==> src/rtl/mem_arb_pkg.sv <==
// rtl/mem_arb_pkg.sv - shared types and constants for the memory arbiter
// Contents: arbiter FSM state enum, default core count and bus widths,
// lock-owner width and its "no owner" encoding (owner ids are 0..7, so
// the all-ones code never collides with a real core).
package mem_arb_pkg;

    typedef enum logic [1:0] {
        ST_IDLE  = 2'd0,
        ST_ISSUE = 2'd1,
        ST_WAIT  = 2'd2
    } arb_state_e;

    localparam int NUM_CORES_DEF = 4;
    localparam int DATA_W_DEF    = 16;
    localparam int ADDR_W_DEF    = 16;

    localparam int                 OWNER_W    = 4;
    localparam logic [OWNER_W-1:0] LOCK_NONE  = 4'hF;

endpackage

==> src/rtl/rr_pick.sv <==
// rtl/rr_pick.sv - combinational round-robin picker
// Ports: req (request vector), ptr (first index to consider), mask
// (eligibility), winner (one-hot, first eligible request at or above ptr,
// wrapping to index 0), valid (any eligible request present).
module rr_pick #(
    parameter int N     = 4,
    parameter int PTR_W = $clog2(N)
) (
    input  logic [N-1:0]     req,
    input  logic [PTR_W-1:0] ptr,
    input  logic [N-1:0]     mask,
    output logic [N-1:0]     winner,
    output logic             valid
);

    logic [N-1:0] elig;
    logic [N-1:0] upper;
    logic [N-1:0] hi;
    logic [N-1:0] base;

    always_comb begin
        elig  = req & mask;
        // Bits at or above the pointer; requests there win over wrapped ones.
        upper = ~((N'(1) << ptr) - N'(1));
        hi    = elig & upper;
        base  = (|hi) ? hi : elig;
        // Isolate the lowest set bit of the chosen half.
        winner = base & (~base + N'(1));
        valid  = |elig;
    end

endmodule

==> src/rtl/mem_arbiter.sv <==
// rtl/mem_arbiter.sv - round-robin arbiter sharing one synchronous data memory among cores
// Ports: clk, rst_n (synchronous active-low); per-core req/we/addr/wdata inputs
// (core i at slice i); gnt/done one-cycle one-hot pulses and broadcast rdata;
// mem_en/mem_we/mem_addr/mem_wdata towards the memory and mem_rdata back from it
// (valid the cycle after mem_en).
// Build option: MEMARB_LOCK_EN adds the per-core lock input, letting a core keep
// exclusive ownership across consecutive accesses.
module mem_arbiter
    import mem_arb_pkg::*;
#(
    parameter int NUM_CORES = NUM_CORES_DEF,
    parameter int DATA_W    = DATA_W_DEF,
    parameter int ADDR_W    = ADDR_W_DEF
) (
    input  logic                        clk,
    input  logic                        rst_n,
    input  logic [NUM_CORES-1:0]        req,
    input  logic [NUM_CORES-1:0]        we,
    input  logic [NUM_CORES*ADDR_W-1:0] addr,
    input  logic [NUM_CORES*DATA_W-1:0] wdata,
`ifdef MEMARB_LOCK_EN
    input  logic [NUM_CORES-1:0]        lock,
`endif
    output logic [NUM_CORES-1:0]        gnt,
    output logic [NUM_CORES-1:0]        done,
    output logic [DATA_W-1:0]           rdata,
    output logic                        mem_en,
    output logic                        mem_we,
    output logic [ADDR_W-1:0]           mem_addr,
    output logic [DATA_W-1:0]           mem_wdata,
    input  logic [DATA_W-1:0]           mem_rdata
);

    localparam int PTR_W = $clog2(NUM_CORES);

    arb_state_e state;
    arb_state_e state_nxt;

    logic [PTR_W-1:0]     ptr;
    logic [PTR_W-1:0]     ptr_nxt;
    logic [NUM_CORES-1:0] elig_mask;
    logic [NUM_CORES-1:0] pick_oh;
    logic                 pick_valid;
    logic [NUM_CORES-1:0] cur_oh;
    logic                 cur_we;

    logic [PTR_W-1:0]     win_idx;
    logic                 sel_we;
    logic [ADDR_W-1:0]    sel_addr;
    logic [DATA_W-1:0]    sel_wdata;
`ifdef MEMARB_LOCK_EN
    logic                 sel_lock;
`endif

    rr_pick #(
        .N     (NUM_CORES),
        .PTR_W (PTR_W)
    ) u_pick (
        .req    (req),
        .ptr    (ptr),
        .mask   (elig_mask),
        .winner (pick_oh),
        .valid  (pick_valid)
    );

    // One-hot winner to index, and the winner's request fields.
    always_comb begin
        win_idx   = '0;
        sel_we    = 1'b0;
        sel_addr  = '0;
        sel_wdata = '0;
`ifdef MEMARB_LOCK_EN
        sel_lock  = 1'b0;
`endif
        for (int i = 0; i < NUM_CORES; i++) begin
            if (pick_oh[i]) begin
                win_idx   = PTR_W'(i);
                sel_we    = we[i];
                sel_addr  = addr[i*ADDR_W +: ADDR_W];
                sel_wdata = wdata[i*DATA_W +: DATA_W];
`ifdef MEMARB_LOCK_EN
                sel_lock  = lock[i];
`endif
            end
        end
        ptr_nxt = (win_idx == PTR_W'(NUM_CORES - 1)) ? '0 : win_idx + 1'b1;
    end

`ifdef MEMARB_LOCK_EN
    logic [OWNER_W-1:0]   lock_owner;
    logic [NUM_CORES-1:0] owner_oh;
    logic                 locked;

    // A lock only bites while its owner is still requesting; once the owner
    // drops req in IDLE every core becomes eligible again in that same cycle.
    always_comb begin
        owner_oh = '0;
        for (int i = 0; i < NUM_CORES; i++) begin
            if (lock_owner == OWNER_W'(i)) begin
                owner_oh[i] = 1'b1;
            end
        end
        locked    = |(owner_oh & req);
        elig_mask = locked ? owner_oh : '1;
    end

    always_ff @(posedge clk) begin
        if (!rst_n) begin
            lock_owner <= LOCK_NONE;
        end else if (state == ST_IDLE) begin
            if (pick_valid) begin
                lock_owner <= sel_lock ? OWNER_W'(win_idx) : LOCK_NONE;
            end else if (!locked) begin
                lock_owner <= LOCK_NONE;
            end
        end
    end
`else
    assign elig_mask = '1;
`endif

    always_ff @(posedge clk) begin
        if (!rst_n) begin
            state <= ST_IDLE;
        end else begin
            state <= state_nxt;
        end
    end

    always_comb begin
        state_nxt = state;
        unique case (state)
            ST_IDLE:  if (pick_valid) state_nxt = ST_ISSUE;
            ST_ISSUE: state_nxt = ST_WAIT;
            ST_WAIT:  state_nxt = ST_IDLE;
            default:  state_nxt = ST_IDLE;
        endcase
    end

    // Registered outputs: pulses clear every cycle, memory fields hold.
    always_ff @(posedge clk) begin
        if (!rst_n) begin
            ptr       <= '0;
            gnt       <= '0;
            done      <= '0;
            rdata     <= '0;
            mem_en    <= 1'b0;
            mem_we    <= 1'b0;
            mem_addr  <= '0;
            mem_wdata <= '0;
            cur_oh    <= '0;
            cur_we    <= 1'b0;
        end else begin
            gnt    <= '0;
            done   <= '0;
            mem_en <= 1'b0;
            if (state == ST_IDLE && pick_valid) begin
                gnt       <= pick_oh;
                mem_en    <= 1'b1;
                mem_we    <= sel_we;
                mem_addr  <= sel_addr;
                mem_wdata <= sel_wdata;
                cur_oh    <= pick_oh;
                cur_we    <= sel_we;
                ptr       <= ptr_nxt;
            end
            // mem_rdata is valid during WAIT for the access issued two cycles ago.
            if (state == ST_WAIT) begin
                done <= cur_oh;
                if (!cur_we) begin
                    rdata <= mem_rdata;
                end
            end
        end
    end

endmodule

==> config.mk <==
export PLATFORM = ihp-sg13g2
export DESIGN_NAME = mem_arbiter
export DESIGN_NICKNAME = d
export VERILOG_FILES = /design/src/rtl/mem_arb_pkg.sv /design/src/rtl/rr_pick.sv /design/src/rtl/mem_arbiter.sv
export SDC_FILE = /design/constraint.sdc
export NUM_CORES = 1
export LEC_CHECK = 0
export ABC_AREA = 1
export BUFFER_PORTS_ARGS = -buffer_cell sg13g2_buf_2
export CAP_MARGIN = 20
export CORE_ASPECT_RATIO = 1.25
export CORE_MARGIN = 24
export CORE_UTILIZATION = 33
export CTS_CLUSTER_SIZE = 8
export DETAILED_ROUTE_END_ITERATION = 7
export PLACE_DENSITY = 0.61
export SYNTH_ARGS = -nofsm -noshare
export SYNTH_HDL_FRONTEND = slang
export SYNTH_SLANG_ARGS = --single-unit
==> constraint.sdc <==
create_clock -name clk -period 1.15 [get_ports clk]
set_input_delay 0.23 -clock clk [delete_from_list [all_inputs] [get_ports clk]]
set_output_delay 0.23 -clock clk [all_outputs]
set_load 0.05 [all_outputs]
; After elaboration in Yosys (flattened, before gate mapping)
; Index checks and enable logic that the tools add are counted.
[totals]
register_bits = 66
in_bits = 154
word_cells = 50
mem_bits_ro = 0
output_inout_bits = 58
ramBits = 0
memories = 0
latch_bits = 0
[classes]
div = 0
bitwise_logic = 5
n_mul = 0
shifts = 1
addsub = 3
n_eq_ne = 4
magnitude_cmp = 0
reduce_logical = 7
n_mux = 20
[ops]
columns = op, count
row1 = 16-bit two-way mux, 8
row2 = 4-bit bitwise AND, 2
row3 = 2-bit two-way mux, 4
row4 = 4-bit inverter, 2
row5 = 4-bit OR reduction, 2
row6 = 1-bit two-way mux, 6
row7 = 2-bit AND reduction, 3
row8 = 4-bit by 1-bit adder with 4-bit output (second input constant), 1
row9 = 2-bit equality test (second input constant), 2
row10 = 4-bit two-way mux, 1
row11 = 2-bit one-hot mux with 2 select lines, 1
row12 = 1-bit by 2-bit << shifter with 4-bit output (first input constant), 1
row13 = 4-bit by 2-bit subtractor with 4-bit output (second input constant), 1
row14 = 2-bit by 1-bit adder with 2-bit output (second input constant), 1
row15 = 2-bit by 1-bit equality test with 1-bit output (second input constant), 1
row16 = 2-bit logical NOT, 1
row17 = 2-bit inequality test (second input constant), 1
row18 = 1-bit logical AND, 1
row19 = 1-bit inverter, 1

; Logic depth before layout (Yosys ltp)
; Gate-level depths: netlist of the first run.
[logic_depth]
word_depth = 14
ltp_mapped = 12
ltp_nobuf = 11

; Hierarchy
; A second synthesis of the first run with hierarchy kept.
[hier_totals]
cells_unflattened = 561
hier_area_um2 = 7611.4
[modules_own_cells]
columns = mod, area_each_um2, n_inst, cells_each, seq_area_each_um2
row1 = mem_arbiter, 7353.8, 1, 531, 3233.3
row2 = rr_pick, 257.6, 1, 30, 0.0

; Worst setup path before layout of the first run
; OpenSTA, ideal clock, no wires.
[synth_path]
path_kind = flip-flop to flip-flop
from = register ptr[1]
to = register cur_oh[2]
setup_slack_ns = 0.073
required_ns = 1.022
setup_ns = 0.128
synth_period_minus_slack_ns = 1.077
n_path_buf = 2
t_arrival_ns = 0.949
path_stages_with_launch = 12
path_cell_list = dfrbpq_1 > inv_1 > nor2b_2 > nor2b_2 > nand2_1 > nand2_2 > nor2_2 > buf_4 > buf_8 > and2_1 > nand2_2 > o21ai_1
[synth_between]
elab_chain_cells = 9
[synth_lines]
columns = item, line_no
row1 = from (decl), mem_arbiter.sv:39  ; logic [PTR_W-1:0] ptr;
row2 = from (signal assigned), mem_arbiter.sv:165  ; ptr <= ptr_nxt;
row3 = 1-bit by 2-bit << shifter with 4-bit output *, rr_pick.sv:24  ; upper = ~((N'(1) << ptr) - N'(1));
row4 = 4-bit by 2-bit subtractor with 4-bit output *, rr_pick.sv:24
row5 = 4-bit inverter *, rr_pick.sv:24
row6 = 4-bit bitwise AND *, rr_pick.sv:25  ; hi = elig & upper;
row7 = 4-bit OR reduction, rr_pick.sv:26  ; base = (|hi) ? hi : elig;
row8 = 4-bit two-way mux *, rr_pick.sv:26
row9 = 4-bit inverter, rr_pick.sv:28  ; winner = base & (~base + N'(1));
row10 = 4-bit by 1-bit adder with 4-bit output, rr_pick.sv:28
row11 = 4-bit bitwise AND *, rr_pick.sv:28
row12 = to (signal assigned), mem_arbiter.sv:163  ; cur_oh <= pick_oh;
row13 = to (decl), mem_arbiter.sv:44  ; logic [NUM_CORES-1:0] cur_oh;
; Every way passes the cells marked *; elsewhere a longest branch is shown, timed or not.
; A chain may end at the register's enable or synchronous reset.

; Worst setup path in the final report of the first run
[layout_path]
from = register ptr[1]
to = register mem_wdata[14]
[layout_between]
elab_chain_cells = 13
[layout_lines]
columns = item, line_no
row1 = 1-bit by 2-bit << shifter with 4-bit output *, rr_pick.sv:24
row2 = 4-bit by 2-bit subtractor with 4-bit output *, rr_pick.sv:24
row3 = 4-bit inverter *, rr_pick.sv:24
row4 = 4-bit bitwise AND *, rr_pick.sv:25
row5 = 4-bit OR reduction, rr_pick.sv:26
row6 = 4-bit two-way mux *, rr_pick.sv:26
row7 = 4-bit inverter, rr_pick.sv:28
row8 = 4-bit by 1-bit adder with 4-bit output, rr_pick.sv:28
row9 = 4-bit bitwise AND *, rr_pick.sv:28
row10 = 16-bit two-way mux (3 in series), mem_arbiter.sv:76  ; if (pick_oh[i]) begin
row11 = 16-bit two-way mux *, mem_arbiter.sv:76
row12 = to (signal assigned), mem_arbiter.sv:162  ; mem_wdata <= sel_wdata;
row13 = to (decl), mem_arbiter.sv:30  ; output logic [DATA_W-1:0] mem_wdata,
; Marks and branches as above.

==> results of run 1 <==
## layout by cell type (no fill, tap or decap), types with 6 or more instances in the layout
master / count
a21oi_1: 52
nand3_1: 37
buf_2: 230
nor3_1: 28
buf_8: 23
nor3_2: 41
nor2b_2: 32
nor2_2: 36
nand2_2: 19
nand2_1: 96
dfrbpq_1: 64
nor2b_1: 6
inv_1: 137
o21ai_1: 20
buf_4: 12
buf_1: 64
nor2_1: 39
tiehi: 66
buf_16: 23
## worst max-delay path, delay by kind of cell, from the launching register on
kind	cells	cell delay (ns)
buffers and inverters	3	0.27
flip-flops	1	0.20
AND/OR/NAND/NOR	9	0.63
## state kept, by name, indices dropped and copies added, names as in the netlist
register and flops:
mem_en 1, done 4, mem_wdata 16, cur_we 1, gnt 4, mem_addr 16, state 2, rdata 16
ptr 2, cur_oh 4
## final cells by class
cell class	instances	area share
multi-input cells	413	0.3144
repair buffers	335	0.2774
flip-flops and latches	66	0.2521
clock buffers	17	0.05837
inverters	127	0.05441
tie cells	66	0.03731
clock inverters	14	0.005936
## power by group through the flow
stage | Clock [mW] | Sequential (mW) | Combinational [mW]
6_report | 3.00 | 3.52 | 2.66
5_1_grt | 3.17 | 3.54 | 2.88
4_1_cts | 3.07 | 3.53 | 2.48
3_5_place_dp | 0 | 3.55 | 2.31
3_3_place_gp | 0 | 3.54 | 2.30
2_1_floorplan | 0 | 3.90 | 1.12
## what timing repair did
action | 4_1_cts | 5_1_grt
pin swaps | 22 | 40
hold buffers | 0 | 0
gates resized for setup | 47 | 60
setup buffers | 21 | 10
setup endpoints to repair | 39 | 43
## logic make-up (layout without fill, tap and decap cells)
logic type / count (synthesis) / in the layout
AND/OR/NAND/NOR: 338 / 338
flip-flops: 66 / 66
other: 1 / 66
AO/OA/AOI/OAI: 75 / 75
buffers and inverters: 169 / 493
## per-layer routing
layer,GRT usage,wire [µm],vias up
Metal5,0,0,-
Metal4,0,314,0
Metal3,0.1296,11600,63
Metal2,0.1762,12580,2168
Metal1,-,-,2741
## worst max path at each step
| stage | end | cells after the start | start |
|---|---|---|---|
| 2_1_floorplan | cur_oh[2] | 11 | ptr[1] |
| 3_3_place_gp | mem_addr[3] | 12 | req[2] |
| 3_5_place_dp | mem_wdata[2] | 13 | req[2] |
| 4_1_cts | mem_addr[8] | 12 | ptr[1] |
| 5_1_grt | mem_addr[9] | 12 | ptr[1] |
| 6_report | mem_wdata[14] | 12 | ptr[1] |
## through the flow
step | std cells | total power [mW]
after floorplan | 714 | 5.022
after global placement | 981 | 5.837
after detailed placement | 983 | 5.854
after CTS | 1034 | 9.074
after global routing | 1038 | 9.596
final | 1038 | 9.183
==> reports/qor.yml, run 1 <==
comb_power_share: 0.289
place_area_um2: 11250
final_util: 0.5214
clock_latency_ns: 0.29
io_buffers: 211
period_share: 1.061
p_leak_nw: 816.7
tightest_slew_ns: 0.2448
powerDensity_nw_per_um2: 715.3
fin_area_um2: 12840
synth-compound-area-share: 0.08273
drtAntennaViolNets: 0
clkTransAtPathRegs_ns: 0.03
die_area_um2: 42740
timing.final.hold_violations: 0
yosys.area.top_type: "dfrbpq_1"
ys_seq_elements: 66
period_minus_slack_ns: 1.220
finalWeightedCongestion: 0.5915
rows: 46
failed_checks: "fanout limit, setup timing"
grt_setup_unrepaired: "yes"
slowest_delay_ns: 0.20
seq_area_um2: 3237
dp_slack_ns: -0.2560
synth-main-ff-cell: "dfrbpq_1"
start_util: 0.3367
final.setup.tns_ns: -1.414
min-delay-start: "mem_rdata[3]"
core_region_area_um2: 24620
path_cells: "nor2_2, nand2_2, nand2_2, nand2_2, nand2_2, nand3_1, buf_4, buf_16, buf_16, nor3_2, nor2_2, nor2b_2"
cts_tree: "done"
io_pins: 212
syn_area_um2: 8290
cp_data_required_time_ns: 1.32
first_global_vias: 5208
crit_arrival_ns: 1.39
synthTopCellsByCount: "inv_1 (126), nand2_1 (108), nor2_1 (73), dfrbpq_1 (66), a21oi_1 (54)"
swShare: 0.2644
synth_top_area_frac: 0.3900
finalClockSkew_ns: 0.004339
h-tree-depth: 4
hold_slack_ns: 0.1489
syn_inst: 649
maxCapViolCount: 0
intPower_mw: 6.755
drt_wl_total_um: 24500
dr.pass1.iters: 4
ys.warnings.count: 1
critical_path.most_common_cell: "nand2_2"
clockBufferDepth: 2
crit_slowest_cell: "dfrbpq_2"
crit_path_max_fanout: 6
grt_overflow: 0
grt_pass1_wl_um: 35680
synth_xor_area_frac: 0
drv_fanout: 1
nNetsFinal: 1180
grt_usage: 0.07534
die_x_um: 189.8
max_freq_ghz: 0.8196
synth_top_cells_by_area: "dfrbpq_1 (39%), nand2_1 (9.5%), inv_1 (8.3%), nor2_1 (6.4%), a21oi_1 (5.9%)"
wl_per_cell_um: 23.60
worstHoldEndpoint: "rdata[3]"
antenna_found_initial: 0
cts_made_buffers: 17
die_h_um: 225.2
setup_viol: 34
yosysMostFrequentCell: "inv_1"
dp_hpwl_um: 19870
avgViaCountPerCell: 4.790
drtIter0Drc: 218
synthMuxAreaShare: 0
synth-simple-area-share: 0.3727
path_class: "reg -> reg"
hold_path.class: "in -> reg"
switching_power_mw: 2.428
fin_ws_ns: -0.07013
num_vias: 4972
drc_errors: 0
status: "finished, violations left"
grt_max_degree: 17
power.share.sequential: 0.384
clock_sinks: 66
slew_viol_final: 0
antennaDiodeCount: 0
r2r-end: "mem_wdata[14]"
worstSetupStartpointType: "flip-flop"
cts_root_buf: "buf_8"
min_path_cells: 3
fillers: 1511
areaGrowthSynthToFinish_pct: 54.87
multi_input_area_um2: 4037
pwr-share-clk: 0.327
reg2reg_slack_ns: -0.07
synth.distinct_cells: 24
synth_comb_area_leader: "simple AND/OR/NAND/NOR gates"
worst_r2r_path_depth: 12
tap_cells: 0
reg2reg_from: "ptr[1]"
ys_seq_area_frac: 0.3900
worstSetupEndpointType: "flip-flop"
drive_above_1_share: 0.4094
peakVddDrop_mv: 7.224
timing.slew.headroom: 0.9024
avgSynthCellArea_um2: 12.77
Power figures use the tool's default switching activity.
==> run 2, diff against run 1 <==
CELL_PAD_IN_SITES_DETAIL_PLACEMENT = 0   (was unset)
CELL_PAD_IN_SITES_GLOBAL_PLACEMENT = 2   (was unset)
CORE_UTILIZATION = 26   (was 33)
CTS_CLUSTER_SIZE = unset   (was 8)
PLACE_DENSITY = 0.79   (was 0.61)
==> reports/qor.yml, run 2 (synthesis results as in run 1) <==
seq_area_um2: 3237  # unchanged
antenna_found_initial: 0  # unchanged
final_common_cell: "buf_2"
layout.cells.non_filler: 1031  # -0.67%
drtAntennaViolNets: 0  # unchanged
wl_per_cell_um: 24.50  # +3.8%
die_h_um: 247.6  # +10%
first_global_vias: 5263  # +1.1%
clock_sinks: 66  # unchanged
max_freq_ghz: 0.8319  # +1.5%
r2r-end: "mem_addr[15]"
top_usage_layer: "Metal2"
tap_cells: 0  # unchanged
swShare: 0.2633  # -0.001103
p_leak_nw: 1216  # +49%
period_share: 1.045  # -0.01571
grt_util_metal2: 0.1556  # -0.02054
grt_setup_unrepaired: "yes"
io_pins: 212  # unchanged
drtIter0Drc: 203  # -6.9%
comb_power_share: 0.296  # +0.007
power.share.sequential: 0.379  # -0.005
setup_viol: 30  # -12%
clkTransAtPathRegs_ns: 0.03  # about the same
drv_fanout: 1  # unchanged
intPower_mw: 6.845  # +1.3%
cts_made_buffers: 17  # unchanged
fin_ws_ns: -0.05206  # +0.01807 ns
grt_overflow: 0  # unchanged
worstHoldEndpoint: "rdata[11]"
finalWeightedCongestion: 0.5560  # -6.0%
cp_data_required_time_ns: 1.34  # +0.02 ns
failed_checks: "fanout limit, setup timing"
grt_pass1_wl_um: 37300  # +4.5%
multi_input_area_um2: 4072  # +0.85%
period_minus_slack_ns: 1.202  # -0.01807 ns
pwr-share-clk: 0.325  # -0.002
grt_usage: 0.06565  # -0.009693
hold_path.class: "in -> reg"
nNetsFinal: 1173  # -0.59%
finalClockSkew_ns: 0.01523  # +0.01089 ns
antennaDiodeCount: 0  # unchanged
die_x_um: 207.7  # +9.5%
reg2reg_slack_ns: -0.05  # +0.02 ns
cts_root_buf: "buf_8"
fin_area_um2: 12990  # +1.2%
drive_above_1_share: 0.4248  # +0.01539
place_area_um2: 11390  # +1.3%
maxCapViolCount: 0  # unchanged
crit_path_max_fanout: 8  # +2
core_region_area_um2: 31320  # +27%
drc_errors: 0  # unchanged
clockBufferDepth: 2  # unchanged
dr.pass1.iters: 4  # unchanged
min-delay-start: "mem_rdata[11]"
tightest_slew_ns: 0.2181  # -0.02675 ns
reg2reg_from: "ptr[1]"
num_vias: 4750  # -4.5%
worstSetupStartpointType: "flip-flop"
cts_tree: "done"
path_class: "reg -> reg"
worst_r2r_path_depth: 14  # +2
die_area_um2: 51440  # +20%
h-tree-depth: 4  # unchanged
slew_viol_final: 0  # unchanged
metal3_usage: 0.1098  # -0.01986
crit_arrival_ns: 1.39  # about the same
io_buffers: 211  # unchanged
switching_power_mw: 2.446  # +0.77%
status: "finished, violations left"
dp_slack_ns: -0.2391  # +0.01696 ns
areaGrowthSynthToFinish_pct: 56.75
timing.final.hold_violations: 0  # unchanged
grt_max_degree: 17  # unchanged
timing.slew.headroom: 0.9130  # +0.01067
rows: 52  # +13%
start_util: 0.2647  # -0.07204
grt_util_metal4: 0.001523  # +0.001523
fillers: 2103  # +39%
hold_slack_ns: 0.1331  # -0.01581 ns
avgViaCountPerCell: 4.607  # -3.8%
dp_hpwl_um: 21060  # +6.0%
min_path_cells: 3  # unchanged
top_regs: "mem_addr: 16 flops, mem_wdata: 16 flops, rdata: 16 flops"
drt_wl_total_um: 25260  # +3.1%
powerDensity_nw_per_um2: 715.1  # about the same
worstSetupEndpointType: "flip-flop"
mostFrequentLayoutCells: "buf_2 (227), inv_1 (138), nand2_1 (95)"
dp.cells: 984  # +0.10%
peakVddDrop_mv: 25.68  # +260%
clock_latency_ns: 0.30  # about the same
==> run 2: changes by cell type in the layout (fill, tap and decap cells not counted), sizes merged <==
| cell | before | now |
|---|---|---|
| buf | 352 | 345 |
==> run 2: power by group through the flow <==
stage	clock network, mW	logic [mW]	registers (mW)
after floorplan	0	1.12	3.90
after global placement	0	2.40	3.54
after detailed placement	0	2.40	3.55
after CTS	3.11	2.67	3.53
after global routing	3.22	2.99	3.54
final	3.02	2.75	3.52
==> run 2: metal layers <==
layer   wire [µm]  up-vias
Metal5          0        -
Metal4        306        0
Metal1          -     2722
Metal3      11780       30
Metal2      13170     1998
==> run 2: worst max-delay path, cell delays in order (launching register included) <==
cell,delay (ns)
dfrbpq_2,0.21
inv_2,0.03
nor2b_2,0.10
nor2b_2,0.05
nand2_2,0.03
nand2_2,0.06
buf_2,0.08
nor2_2,0.10
buf_8,0.12
buf_16,0.08
buf_1,0.06
nand3_1,0.06
nand2_1,0.06
nor2_2,0.04
nor2b_2,0.04
==> run 2: what timing repair did <==
item | 4_1_cts | 5_1_grt
setup buffers | 10 | 8
pin swaps | 17 | 17
hold buffers | 0 | 0
gates resized for setup | 77 | 30
setup endpoints to repair | 41 | 41
==> run 2: stage by stage <==
step,total power [mW],util,TNS (ns)
after floorplan,5.022,-,0
after global placement,5.939,0.3636,-5.170
after detailed placement,5.946,0.3636,-7.700
after CTS,9.300,0.4076,-0.1631
after global routing,9.757,0.4149,-4.256
final,9.293,0.4149,-0.4683
==> run 2: how the worst max path moves through the flow <==
| stage | start | end | slack [ns] | depth (start not counted) |
|---|---|---|---|---|
| after floorplan | ptr[1] | cur_oh[2] | 0.07 | 11 |
| after global placement | req[2] | mem_wdata[10] | -0.16 | 14 |
| after detailed placement | req[3] | mem_wdata[5] | -0.24 | 10 |
| after CTS | ptr[1] | mem_wdata[12] | -0.02 | 11 |
| after global routing | ptr[1] | mem_addr[7] | -0.14 | 11 |
| final | ptr[1] | mem_addr[15] | -0.05 | 14 |
==> run 2: cell type report <==
type | instances | area share
tie cells | 66 | 0.03686
clock inverters | 14 | 0.005864
repair buffers | 328 | 0.2836
multi-input cells | 413 | 0.3133
inverters | 127 | 0.05362
clock buffers | 17 | 0.05767
flip-flops and latches | 66 | 0.2491
==> run 3, diff against run 2 <==
--- a/config.mk
+++ b/config.mk
@@ -16,5 +16,6 @@
 export DETAILED_ROUTE_END_ITERATION = 7
-export PLACE_DENSITY = 0.79
+export PLACE_DENSITY = 0.8
 export SYNTH_ARGS = -nofsm -noshare
 export SYNTH_HDL_FRONTEND = slang
+export SYNTH_HIERARCHICAL = 1
 export SYNTH_SLANG_ARGS = --single-unit
==> constraint.sdc (replaced) <==
create_clock -name clk -period 1.15 [get_ports clk]
set_input_delay 0.1725 -clock clk [delete_from_list [all_inputs] [get_ports clk]]
set_output_delay 0.1725 -clock clk [all_outputs]
set_load 0.05 [all_outputs]
==> reports/qor.yml, run 3 <==
areaGrowthSynthToFinish_pct: 59.69
swShare: 0.2399  # -0.02337
antenna_found_initial: 0  # unchanged
grt_usage: 0.06643  # +0.0007823
io_buffers: 211  # unchanged
avgViaCountPerCell: 4.732  # +2.7%
hold_buffers: 0  # unchanged
avgSynthCellArea_um2: 13.57  # +6.2%
grt_pass1_wl_um: 34680  # -7.0%
syn_inst: 561  # -14%
drt_wl_total_um: 24120  # -4.5%
synth.distinct_cells: 20  # -17%
final.setup.tns_ns: -5.016  # -4.548 ns
cts_root_buf: "buf_8"
core_region_area_um2: 28270  # -9.7%
cts_tree: "done"
die_x_um: 201.0  # -3.2%
drive_above_1_share: 0.4133  # -0.01151
grt_overflow: 0  # unchanged
synthTopCellsByCount: "nand3_1 (140), nand2_1 (75), dfrbpq_1 (66), inv_1 (62), a21oi_1 (54)"
ys_seq_area_frac: 0.4248  # +0.03477
yosys.area.top_type: "dfrbpq_1"
max_freq_ghz: 0.7525  # -9.5%
clock_sinks: 66  # unchanged
drtAntennaViolNets: 0  # unchanged
syn_area_um2: 7611  # -8.2%
timing.final.hold_violations: 0  # unchanged
worstSetupEndpointType: "flip-flop"
start_util: 0.2692  # +0.004566
rows: 49  # -5.8%
synth_top_area_frac: 0.4248  # +0.03477
min_path_cells: 3  # unchanged
yosysMostFrequentCell: "nand3_1"
path_class: "reg -> reg"
dr.pass1.iters: 4  # unchanged
num_vias: 4476  # -5.8%
hold_path.class: "in -> reg"
ys.warnings.count: 4  # +3
die_h_um: 239.3  # -3.4%
final_common_cell: "buf_2"
final_util: 0.4299  # +0.01507
timing.slew.headroom: 0.9052  # -0.007774
top_regs: "mem_addr: 16 flops, mem_wdata: 16 flops, rdata: 16 flops"
clkTransAtPathRegs_ns: 0.03  # about the same
crit_arrival_ns: 1.51  # +0.12 ns
clockBufferDepth: 2  # unchanged
io_pins: 212  # unchanged
worst_r2r_path_depth: 16  # +2
failed_checks: "fanout limit, setup timing"
first_global_vias: 4923  # -6.5%
slew_viol_final: 0  # unchanged
cp_data_required_time_ns: 1.33  # about the same
status: "finished, violations left"
powerDensity_nw_per_um2: 690.0  # -3.5%
period_minus_slack_ns: 1.329  # +0.1269 ns
drv_fanout: 1  # unchanged
nNetsFinal: 1088  # -7.2%
finalWeightedCongestion: 0.6147  # +11%
maxCapViolCount: 0  # unchanged
grt_max_degree: 17  # unchanged
drtIter0Drc: 152  # -25%
finalClockSkew_ns: 0.01181  # -0.003422 ns
tap_cells: 0  # unchanged
crit_path_max_fanout: 8  # unchanged
intPower_mw: 6.374  # -6.9%
tightest_slew_ns: 0.2376  # +0.01949 ns
wl_per_cell_um: 25.50  # +4.1%
h-tree-depth: 4  # unchanged
grt_setup_unrepaired: "yes"
synth_top_cells_by_area: "dfrbpq_1 (42%), nand3_1 (17%), nand2_1 (7.2%), a21oi_1 (6.4%), nor2b_2 (5.8%)"
die_area_um2: 48110  # -6.5%
ys_seq_elements: 66  # unchanged
layout.cells.non_filler: 946  # -8.2%
peakVddDrop_mv: 26.42  # +2.9%
synth-main-ff-cell: "dfrbpq_1"
cts_made_buffers: 17  # unchanged
power.share.sequential: 0.412  # +0.033
p_leak_nw: 1082  # -11%
period_share: 1.156  # +0.1104
comb_power_share: 0.228  # -0.068
dp_hpwl_um: 20510  # -2.7%
setup_viol: 36  # +20%
dp.cells: 899  # -8.6%
switching_power_mw: 2.012  # -18%
worstSetupStartpointType: "flip-flop"
antennaDiodeCount: 0  # unchanged
fin_ws_ns: -0.1790  # -0.1269 ns
mostFrequentLayoutCells: "buf_2 (229), nand3_1 (140), inv_1 (74)"
total_power_mw: 8.387  # -9.7%
clock_latency_ns: 0.30  # about the same
pwr-share-clk: 0.360  # +0.035
drc_errors: 0  # unchanged
## run 3: cell type report
| class | count | area (µm²) |
|---|---|---|
| Inverter | 67 | 391.9 |
| Clock inverter | 14 | 76.20 |
| Sequential cell | 66 | 3237 |
| Fill cell | 1850 | 16120 |
| Multi-Input combinational cell | 383 | 3562 |
| Timing Repair Buffer | 329 | 3631 |
| Clock buffer | 17 | 749.3 |
| Tie cell | 70 | 508.0 |
## run 3: metal layers
layer   share of wire  wire (µm)  GRT usage
Metal5              0          0          0
Metal4         0.0056        136          0
Metal3           0.50      12090     0.1208
Metal2           0.49      11900     0.1468
## run 3: repair_timing
item,4_1_cts,5_1_grt
endpoints found under the setup margin,39,41
setup buffers,13,4
hold endpoints to repair,0,0
gates resized for setup,39,27
pin swaps,32,19
## run 3: cells by family after synthesis
logic type,after synthesis,synth area share
AOI/OAI and AO/OA,76,0.09130
buffers and inverters,111,0.1240
DFF,66,0.4248
other,1,0.0009535
and+or+nand+nor,307,0.3590
## run 3: worst paths after layout
kind	startpoint	end	slack, ns
max	ptr[0]	mem_wdata[2]	-0.18
min	mem_rdata[5]	rdata[5]	0.04
max reg2reg	ptr[0]	mem_wdata[2]	-0.18
min reg2reg	cur_oh[0]	done[0]	0.27
## run 3: per-stage QoR
step | setup WS, ns | hold slack [ns] | instance area (µm²)
final | -0.1790 | 0.04088 | 12150
after global routing | -0.2923 | 0.005775 | 12150
after CTS | -0.2079 | 0.01618 | 11920
after detailed placement | -0.4302 | 0.2612 | 10730
after global placement | -0.2547 | 0.2615 | 10720
after floorplan | -0.04856 | 0.2571 | 8263
## run 3: power groups by stage
stage / clock, mW / sequential, mW / combinational (mW)
finish: 3.02 / 3.46 / 1.91
detailed placement: 0 / 3.48 / 1.78
floorplan: 0 / 3.79 / 0.811
CTS: 3.09 / 3.46 / 1.88
global route: 3.20 / 3.47 / 2.08
global placement: 0 / 3.48 / 1.78
## run 3: worst max-delay path, cell delays in order, from the launching register on
cell	delay, ns
dfrbpq_2	0.20
nor2_2	0.07
nand2_2	0.06
nand2_2	0.04
nand3_1	0.08
nand2_2	0.05
nand2_2	0.07
nor2b_2	0.07
buf_2	0.09
nor2_2	0.04
buf_8	0.10
buf_16	0.08
buf_16	0.07
nand3_1	0.03
nand2_1	0.06
nor2_2	0.08
nor2b_2	0.04
